[src/rtl/shift_right_seq.sv]
// Multi-cycle right shifter for SRL/SRA: one bit per clock, logical or arithmetic fill.
// Result is registered separately so data_out never exposes partial shifts.
module shift_right_seq #(
  parameter int N  = 16,
  parameter int SW = 5
) (
  input  logic          clk,
  input  logic          rst_n,
  input  logic          start,
  input  logic          arith,
  input  logic [N-1:0]  data_in,
  input  logic [SW-1:0] shamt,
  output logic          busy,
  output logic          done,
  output logic [N-1:0]  data_out
);
  localparam int CW = $clog2(N + 1);

  typedef enum logic [1:0] {IDLE, SHIFT, DONE} state_e;

  state_e        state_q, state_d;
  logic [N-1:0]  work_q, work_d;
  logic [N-1:0]  dout_q, dout_d;
  logic          arith_q, arith_d;
  logic [CW-1:0] cnt_q, cnt_d;
  logic [CW-1:0] amt;
  logic [N-1:0]  shifted;
  logic          accept;

  // Amounts at or beyond the width saturate to N single-bit steps.
  assign amt     = (32'(shamt) >= N) ? CW'(N) : CW'(shamt);
  assign accept  = start && (state_q != SHIFT);
  assign shifted = {arith_q & work_q[N-1], work_q[N-1:1]};

  always_ff @(posedge clk or negedge rst_n) begin
    if (!rst_n) begin
      state_q <= IDLE;
      work_q  <= '0;
      dout_q  <= '0;
      arith_q <= 1'b0;
      cnt_q   <= '0;
    end else begin
      state_q <= state_d;
      work_q  <= work_d;
      dout_q  <= dout_d;
      arith_q <= arith_d;
      cnt_q   <= cnt_d;
    end
  end

  always_comb begin
    state_d = state_q;
    work_d  = work_q;
    dout_d  = dout_q;
    arith_d = arith_q;
    cnt_d   = cnt_q;
    if (accept) begin
      work_d  = data_in;
      arith_d = arith;
      cnt_d   = amt;
      if (amt == '0) begin
        dout_d  = data_in;
        state_d = DONE;
      end else begin
        state_d = SHIFT;
      end
    end else begin
      case (state_q)
        SHIFT: begin
          work_d = shifted;
          cnt_d  = cnt_q - 1'b1;
          if (cnt_q == CW'(1)) begin
            dout_d  = shifted;
            state_d = DONE;
          end
        end
        DONE:    state_d = IDLE;
        default: state_d = state_q;
      endcase
    end
  end

  assign busy     = (state_q == SHIFT);
  assign done     = (state_q == DONE);
  assign data_out = dout_q;

endmodule

[config.mk]
export PLATFORM = ihp-sg13g2
export DESIGN_NAME = shift_right_seq
export DESIGN_NICKNAME = d
export VERILOG_FILES = /design/src/rtl/shift_right_seq.sv
export SDC_FILE = /design/constraint.sdc
export NUM_CORES = 1
export LEC_CHECK = 0
export BUFFER_PORTS_ARGS = -buffer_cell sg13g2_buf_2
export CAP_MARGIN = 20
export CORE_MARGIN = 18
export CORE_UTILIZATION = 59
export CTS_CLUSTER_SIZE = 7
export DETAILED_ROUTE_END_ITERATION = 12
export GPL_TIMING_DRIVEN = 0
export PLACE_DENSITY_LB_ADDON = 0.08
export SLEW_MARGIN = 20
export SYNTH_ARGS = -nofsm -noshare
export SYNTH_HDL_FRONTEND = slang
export SYNTH_SLANG_ARGS = --single-unit
[constraint.sdc]
create_clock -name clk -period 1.8 [get_ports clk]
set_clock_uncertainty 0.1 [all_clocks]
set_input_delay 0.09 -clock clk [delete_from_list [all_inputs] [get_ports clk]]
set_output_delay 0.09 -clock clk [all_outputs]
set_load 0.02 [all_outputs]
==> results of run 1 <==
## registers in the layout, indices dropped and copies added, names as in the netlist
signal,cells
arith_q,1
cnt_q,5
data_out,16
state_q,2
work_q,15
## per-stage QoR
stage	utilization	setup TNS (ns)
6_report	0.741	0
5_1_grt	0.741	-0.000778
4_1_cts	0.739	0
3_5_place_dp	0.693	-1.50
3_3_place_gp	0.671	0
2_1_floorplan	-	0
## cell families (layout without fill, tap and decap cells)
group | count (synthesis) | count (layout)
flip-flops | 39 | 39
AND/OR/NAND/NOR | 55 | 55
multiplexers | 34 | 34
AO/OA/AOI/OAI | 43 | 43
buffers and inverters | 15 | 94
## cell type report
type,count,area share
plain buffers,9,0.0260
clock buffers,9,0.0302
clock inverters,1,0.00126
inverters,6,0.0109
multi-input cells,132,0.342
flip-flops and latches,39,0.442
repair buffers,69,0.148
## layout by cell type (no fill, tap or decap), drive strengths merged, types with 2 or more instances in the layout
cell and instances:
a21oi 15, a22oi 3, and2 15, buf 80, dfrbpq 39, dlygate4sd3 7
inv 7, mux2 34, nand2 24, nand4 2, nor2 8, nor3 2
o21ai 24
## worst paths after layout
| kind | end | depth (start not counted) | slack, ns | startpoint |
|---|---|---|---|---|
| setup reg to reg | data_out[8]$_DFFE_PN0P_ | 10 | 0.11 | state_q[1]$_DFFE_PN0P_ |
| max in group asynchronous | work_q[12]$_DFFE_PN0P_ | 4 | 1.05 | rst_n |
| hold reg to reg | work_q[11]$_DFFE_PN0P_ | 2 | 0.20 | work_q[12]$_DFFE_PN0P_ |
| setup / recovery | data_out[8]$_DFFE_PN0P_ | 10 | 0.11 | state_q[1]$_DFFE_PN0P_ |
| min in group asynchronous | work_q[8]$_DFFE_PN0P_ | 2 | 0.08 | rst_n |
| hold / removal | work_q[4]$_DFFE_PN0P_ | 4 | 0.03 | start |
## worst min-delay path, stage by stage
cell,delay [ns]
buf_4,0.07
and2_1,0.07
a21oi_1,0.05
o21ai_1,0.05
## metal layers
layer	up-vias	global-route usage
Metal5	-	0
Metal4	0	0
Metal3	38	0.112
Metal2	738	0.210
Metal1	840	-
## what timing repair did
item	in CTS	in global routing
hold buffers	7	0
pin swaps	2	0
setup buffers	2	1
gates resized for setup	2	0
hold endpoints to repair	7	0
endpoints found under the setup margin	10	8
## power by group
group | internal, W | switching, W
Sequential | 0.00173 | 0.000159
Clock | 0.000185 | 0.000188
Combinational | 0.000609 | 0.000616
==> results by group, run 1 <==
Power
  • VDD IR max: 6.10 mV
  • Static leakage: 119 nW
  • Pwr Density: 805 nW/µm²
  • Design Power: 0.00348 W

Global route
  • First-pass GRT wire length: 10700 µm
  • Overflow after GRT: 0
  • Total Routing Usage GR: 0.0774
  • Initial antenna violation count: 0
  • Largest net degree at the start of global routing: 9
  • Number of global-route vias before repair: 1695

Drt
  • WL per Instance: 25.2 µm
  • Metal2 wire length: 3630 µm
  • Vias per inst: 6.10
  • Remaining DRCs: 0
  • Metal3 wire length: 2890 µm
  • Metal4 wire length: 168 µm
  • Vias post-DR: 1616
  • Initial DRC count: 186
  • Drt first pass iters: 4
  • Final wirelength: 6690 µm
  • Antenna viol nets, final: 0
  • DR top layer: Metal4

Finish
  • Net count, final: 291
  • Layout cell share with drive strength beyond 1: 0.230
  • Area occupied by multi-input gates: 1480 µm²
  • FILL cells: 283
  • Synth-to-layout area growth: 21.9%
  • Fin area: 4330 µm²
  • Layout Cells excl Fill: 265
  • Antenna cells: 0
  • Register area: 1910 µm²

Setup path
  • Worst Setup Start Kind: flip-flop
  • Buf/Inv on CP: 6
  • Worst Path Arrival: 1.70 ns
  • Critical path, cell by cell: nand2b_2 > buf_8 > buf_1 > inv_8 > buf_1 > nor2_2 > buf_4 > buf_2 > mux2_1 > mux2_1
  • Req. time, crit path: 1.81 ns
  • Family with the most delay on the worst path: buffers and inverters
  • Worst-path fanout max: 8
  • Setup CP Type: flip-flop to flip-flop
  • CP max stage cell: buf_1
  • CP max stage delay: 0.22 ns
  • Kind of end point of the critical path: flip-flop

Yosys
  • Syn nets: 211
  • Post-synth top area share: 0.538
  • Yosys cell types: 23
  • Simple-Gate Fraction of Synth Area: 0.130
  • Synth warn: 1
  • Top cells by count, synth: dfrbpq_1, mux2_1, o21ai_1
  • Synth Area per Inst: 19.1 µm²
  • FF+latch count, synth: 39
  • Post-synthesis mux area share: 0.174
  • Xor-xnor portion of the synthesized cell area: 0
  • Largest family of logic cells by synthesized area: multiplexers
  • Biggest area consumer among synthesized cells: dfrbpq_1
  • Most frequent cell after synthesis: dfrbpq_1
  • Post-synthesis compound-gate area fraction: 0.112
  • Register area share after synthesis: 0.538
  • Ranking of synthesized cells by area: dfrbpq_1, mux2_1, o21ai_1
  • Syn Inst Count: 186
  • Post-Syn Area: 3550 µm²
  • Synth Flop Type: dfrbpq_1

Clocking
  • Worst skew pair latency: 0.23 ns
  • H-tree levels: 3
  • Clk slew on worst S/H paths: 0.04 ns
  • Clock sink total: 39
  • Clk buf depth: 2
  • CTS buffer count: 9
  • Root buf cell: buf_4
  • CTS tree: done

Die
  • Die H: 114 µm
  • Chip width: 114 µm
  • TAP cells: 0
  • Total core area: 5840 µm²
  • I/O pin total: 43
  • Initial core utilization: 0.607
  • DIE AREA: 12900 µm²
  • Row Count: 20

Place
  • DP Cell Count: 245
  • GP Congestion: 0.496
  • DP Area: 4050 µm²
  • Pre-CTS setup slack: -0.185 ns
  • I/O Buffers: 41
  • Dpl hpwl: 5120 µm

STA
  • Worst Max-Slew Pin Slew: 0.256 ns
  • Max frequency: 591 MHz
  • Fin Hold WS: 0.0273 ns
  • PnR worst setup slack: 0.107 ns
  • Final setup fails: 0
  • Max-fanout violation count: 0
  • Final Cycle Share: 0.941
  • Fin crit period: 1.69 ns
  • Final Max Tran Viols: 0
  • Slew headroom: 0.898
  • Fin. Hold Viols: 0

Min path
  • HP Class: input port to flip-flop

Run
  • Max cap viols: 0

Status
  • Status: finished, final reports clean
Power figures use the tool's default switching activity.
==> inputs of run 2 (changes only) <==
--- a/config.mk
+++ b/config.mk
@@ -8,7 +8,7 @@
 export BUFFER_PORTS_ARGS = -buffer_cell sg13g2_buf_2
 export CAP_MARGIN = 20
 export CORE_MARGIN = 18
-export CORE_UTILIZATION = 59
+export CORE_UTILIZATION = 56
 export CTS_CLUSTER_SIZE = 7
 export DETAILED_ROUTE_END_ITERATION = 12
 export GPL_TIMING_DRIVEN = 0
==> run 2 against run 1 <==
Effect of this change:
- sequential cell count is the same
- die area up 3.7%
- worst setup slack improved by 0.0034 ns
- hold slack better by 0.0018 ns
- clock-buffer cell count did not move
- sequential share of layout area increased by 0.074 points
- global-route usage shrank 0.16 points
- register-to-register slack about the same
==> results by group, run 2 (synthesis gave the netlist of run 1 again) <==
Status
  • Status: finished, final reports clean

Drt
  • Antenna viol nets, final: 0
  • Drt first pass iters: 4
  • WL per Instance: 26.6 µm
  • Remaining DRCs: 0
  • Vias per inst: 6.17
  • Final wirelength: 7030 µm
  • Initial DRC count: 75
  • Vias post-DR: 1630

Global route
  • First-pass GRT wire length: 11500 µm
  • Initial antenna violation count: 0
  • Total Routing Usage GR: 0.0758
  • Largest net degree at the start of global routing: 9
  • Overflow after GRT: 0
  • Number of global-route vias before repair: 1792

STA
  • Fin. Hold Viols: 0
  • RSZ-0062 raised after global routing: no
  • Max frequency: 592 MHz
  • Final Max Tran Viols: 0
  • Slew headroom: 0.890
  • Final setup fails: 0
  • Fin crit period: 1.69 ns
  • Worst Max-Slew Pin Slew: 0.276 ns
  • Final setup TNS: 0 ns
  • PnR worst setup slack: 0.110 ns
  • Max-fanout violation count: 0
  • Final Cycle Share: 0.939

Finish
  • Net count, final: 290
  • Layout cell share with drive strength beyond 1: 0.231
  • FILL cells: 267
  • Fin area: 4320 µm²
  • Synth-to-layout area growth: 21.7%
  • Max reg flops: 16
  • Most common cell after layout, fill and taps aside: buf_2
  • Commonest cells after routing, fill and taps aside: buf_2, dfrbpq_1, mux2_1, o21ai_1
  • Antenna cells: 0

Power
  • VDD IR max: 8.27 mV
  • Design Power: 0.00350 W
  • Static leakage: 136 nW
  • Pwr Density: 810 nW/µm²

Setup path
  • Worst Setup Start Kind: flip-flop
  • Worst Path Arrival: 1.69 ns
  • CP max stage delay: 0.19 ns
  • Req. time, crit path: 1.80 ns
  • Worst-path fanout max: 8
  • Kind of end point of the critical path: flip-flop
  • Critical path, cell by cell: nand2b_2 > buf_8 > buf_1 > inv_8 > buf_1 > nand4_1 > nand2_2 > buf_8 > buf_2 > mux2_1
  • CP max stage cell: dfrbpq_1
  • Setup CP Type: flip-flop to flip-flop

Place
  • Pre-CTS setup slack: -0.167 ns
  • I/O Buffers: 41
  • Dpl hpwl: 5290 µm
  • GP Congestion: 0.504
  • DP Area: 4040 µm²

Min path
  • HP Class: input port to flip-flop

Die
  • Die H: 116 µm
  • Initial core utilization: 0.593
  • Row Count: 20
  • Chip width: 116 µm
  • TAP cells: 0
  • I/O pin total: 43
  • DIE AREA: 13400 µm²
  • Total core area: 5990 µm²

Clocking
  • Clk slew on worst S/H paths: 0.04 ns
  • Clock sink total: 39
  • CTS tree: done
  • Worst skew pair latency: 0.22 ns
  • CTS buffer count: 9
  • H-tree levels: 3
  • Root buf cell: buf_4
  • Clk buf depth: 2

Run
  • Max cap viols: 0
[run 2: cell count changes in the layout (fill, tap and decap cells not counted)]
cell | previous run | this run
buf_1 | 24 | 23
[run 2: final cells by class]
cell class | count | area, µm² | area share
plain buffers | 9 | 112 | 0.0260
clock buffers | 9 | 131 | 0.0302
clock inverters | 1 | 5.44 | 0.00126
inverters | 6 | 47.2 | 0.0109
multi-input cells | 132 | 1480 | 0.342
flip-flops and latches | 39 | 1910 | 0.442
repair buffers | 68 | 635 | 0.147
[run 2: repair_timing]
action                                 in CTS  in global routing
pin swaps                                   2                  1
setup buffers                               2                  1
setup endpoints to repair                  10                 14
resized for setup                           1                  1
hold buffers                                6                  1
endpoints found under the hold margin       6                  1
[run 2: report_power, final]
part,internal [W],switching [W],total [W]
Combinational,0.000608,0.000630,0.00124
Sequential,0.00173,0.000163,0.00189
Clock,0.000185,0.000189,0.000374
Total,0.00252,0.000982,0.00350
[run 2: critical path, delay by kind of cell, from the launching register on]
family	cells	cell delay, ns
mux	1	0.19
simple gates	3	0.39
buf+inv	6	0.69
flops	1	0.19
[run 2: through the flow]
stage	cells	hold WS, ns	util
2_1_floorplan	186	0.0870	-
6_report	264	0.0291	0.722
3_5_place_dp	244	0.179	0.675
5_1_grt	264	0.0168	0.722
4_1_cts	262	0.00218	0.717
3_3_place_gp	227	0.180	0.655
[run 2: final timing paths]
check,from,end,slack (ns),cells after the start
setup / recovery,state_q[1]$_DFFE_PN0P_,data_out[6]$_DFFE_PN0P_,0.11,10
hold / removal,data_in[6],work_q[6]$_DFFE_PN0P_,0.03,4
setup reg to reg,state_q[1]$_DFFE_PN0P_,data_out[6]$_DFFE_PN0P_,0.11,10
hold reg to reg,work_q[7]$_DFFE_PN0P_,work_q[6]$_DFFE_PN0P_,0.20,2
max in group asynchronous,rst_n,data_out[13]$_DFFE_PN0P_,0.96,4
min in group asynchronous,rst_n,work_q[9]$_DFFE_PN0P_,0.06,2
[run 2: metal layers]
| layer | up-vias | track usage | wire [µm] |
|---|---|---|---|
| Metal1 | 832 | - | - |
| Metal5 | - | 0 | 4 |
| Metal2 | 745 | 0.197 | 3610 |
| Metal3 | 51 | 0.117 | 3160 |
| Metal4 | 2 | 0 | 244 |
==> inputs of run 3 (changes only) <==
--- a/config.mk
+++ b/config.mk
@@ -12,7 +12,7 @@
 export CTS_CLUSTER_SIZE = 7
 export DETAILED_ROUTE_END_ITERATION = 12
 export GPL_TIMING_DRIVEN = 0
-export PLACE_DENSITY_LB_ADDON = 0.08
+export PLACE_DENSITY_LB_ADDON = 0.3
 export SLEW_MARGIN = 20
 export SYNTH_ARGS = -nofsm -noshare
 export SYNTH_HDL_FRONTEND = slang
==> run 3 against run 2 <==
Effect of this change:
- critical path type unchanged
- critical endpoint is now data_out[8]$_DFFE_PN0P_
- largest cell class unchanged
- global-route usage down 0.47 points
- combinational power about the same
- clock power up 1%
- first-iteration DRC count up 29%
- final area about the same
- clock-buffer cell count unchanged
- critical path depth unchanged
- core utilization about the same
==> results by group, run 3 (synthesis gave the netlist of run 1 again) <==
Setup path
  • Crit Reg-Reg Startpoint: state_q[0]$_DFFE_PN0P_
  • Worst Setup Start Kind: flip-flop
  • Worst-path fanout max: 8
  • Kind of end point of the critical path: flip-flop
  • Worst Path Arrival: 1.71 ns
  • Req. time, crit path: 1.80 ns
  • R2R cell count: 10
  • R2R Setup Slk: 0.09 ns
  • Setup CP Type: flip-flop to flip-flop
  • R2R Path End: data_out[8]$_DFFE_PN0P_

STA
  • Fin crit period: 1.71 ns
  • Max frequency: 586 MHz
  • Final Max Tran Viols: 0
  • RSZ-0062 raised after global routing: no
  • Final setup fails: 0
  • Fin. Hold Viols: 0
  • Final Cycle Share: 0.948
  • Worst Max-Slew Pin Slew: 0.260 ns
  • Slew headroom: 0.896
  • Max-fanout violation count: 0
  • PnR worst setup slack: 0.0940 ns

Drt
  • Antenna viol nets, final: 0
  • Final wirelength: 6760 µm
  • Metal2 wire length: 3500 µm
  • Metal4 wire length: 202 µm
  • Vias per inst: 5.98
  • Initial DRC count: 97
  • Vias post-DR: 1579
  • WL per Instance: 25.6 µm
  • Metal3 wire length: 3050 µm
  • Drt first pass iters: 4
  • Remaining DRCs: 0

Finish
  • Max reg flops: 16
  • Net count, final: 290
  • Synth-to-layout area growth: 21.8%
  • Layout cell share with drive strength beyond 1: 0.235
  • Area occupied by multi-input gates: 1480 µm²
  • Register area: 1910 µm²
  • Antenna cells: 0
  • Fin util: 0.722
  • Commonest cells after routing, fill and taps aside: buf_2, dfrbpq_1, mux2_1, o21ai_1, nand2_1
  • Most common cell after layout, fill and taps aside: buf_2
  • FILL cells: 268

Die
  • Total core area: 5990 µm²
  • Die H: 116 µm
  • Chip width: 116 µm
  • DIE AREA: 13400 µm²
  • TAP cells: 0
  • Initial core utilization: 0.593
  • I/O pin total: 43
  • Row Count: 20

Clocking
  • CTS tree: done
  • Clk slew on worst S/H paths: 0.04 ns
  • Clock sink total: 39
  • Clk buf depth: 2
  • Root buf cell: buf_4
  • H-tree levels: 3
  • CTS buffer count: 9
  • Worst skew pair latency: 0.22 ns

Place
  • Pre-CTS setup slack: -0.147 ns
  • GP Congestion: 0.512
  • I/O Buffers: 41
  • Dpl hpwl: 5140 µm

Run
  • Max cap viols: 0

Power
  • Pwr Density: 804 nW/µm²
  • Static leakage: 134 nW
  • VDD IR max: 7.53 mV

Global route
  • Largest net degree at the start of global routing: 9
  • Overflow after GRT: 0
  • Number of global-route vias before repair: 1704
  • Initial antenna violation count: 0
  • Total Routing Usage GR: 0.0711
  • First-pass GRT wire length: 10700 µm

Min path
  • Hold depth: 4
  • HP Class: input port to flip-flop
  • Hold endpoint: work_q[7]$_DFFE_PN0P_
  • Hold Crit Start: data_in[7]

Status
  • Status: finished, final reports clean
[run 3: final cells by class]
class,count,share of cell area
sequential,39,0.442
multi-input combinational,132,0.342
timing repair buffer,68,0.147
clock buffer,9,0.0302
buffer,9,0.0260
inverter,6,0.0109
clock inverter,1,0.00126
[run 3: timing repair]
item                                    CTS  global route
gates resized for setup                   1             1
endpoints found under the setup margin   10             6
setup buffers                             3             0
pin swaps                                 3             0
hold buffers                              7             0
hold endpoints to repair                  7             0
[run 3: worst max path at each step]
stage / from / endpoint / slack, ns
floorplan: state_q[1]$_DFFE_PN0P_ / data_out[10]$_DFFE_PN0P_ / 0.60
global placement: state_q[1]$_DFFE_PN0P_ / data_out[8]$_DFFE_PN0P_ / 0.46
detailed placement: state_q[0]$_DFFE_PN0P_ / data_out[8]$_DFFE_PN0P_ / -0.15
CTS: state_q[1]$_DFFE_PN0P_ / data_out[4]$_DFFE_PN0P_ / 0.07
global route: state_q[1]$_DFFE_PN0P_ / data_out[5]$_DFFE_PN0P_ / 0.004
finish: state_q[0]$_DFFE_PN0P_ / data_out[8]$_DFFE_PN0P_ / 0.09
[run 3: stage by stage]
| step | hold slack (ns) | setup TNS (ns) | instance area (µm²) | std cells | power [W] |
|---|---|---|---|---|---|
| after detailed placement | 0.187 | -1.21 | 4040 | 244 | 0.00309 |
| after global placement | 0.184 | 0 | 3920 | 227 | 0.00301 |
| final | 0.0276 | 0 | 4320 | 264 | 0.00348 |
| after global routing | 0.0129 | 0 | 4320 | 264 | 0.00366 |
| after floorplan | 0.0870 | 0 | 3550 | 186 | 0.00270 |
| after CTS | 0.0167 | 0 | 4320 | 264 | 0.00349 |
[run 3: worst max-delay path, cell delays in order (launching register included)]
cell	delay (ns)
dfrbpq_1	0.23
nand2b_2	0.07
buf_8	0.08
buf_1	0.17
inv_8	0.04
buf_1	0.16
nand4_1	0.20
nand2_2	0.10
buf_8	0.09
buf_2	0.15
mux2_1	0.19
[run 3: routing by layer]
layer   vias up  global-route usage  share of wire
Metal3       38               0.111           0.45
Metal2      710               0.182           0.52
Metal5        -                   0              0
Metal1      831                   -              -
Metal4        0                   0          0.030
[run 3: where the power goes]
part | internal [W] | switching (W)
clock network | 0.000185 | 0.000193
registers | 0.00173 | 0.000153
logic | 0.000610 | 0.000610
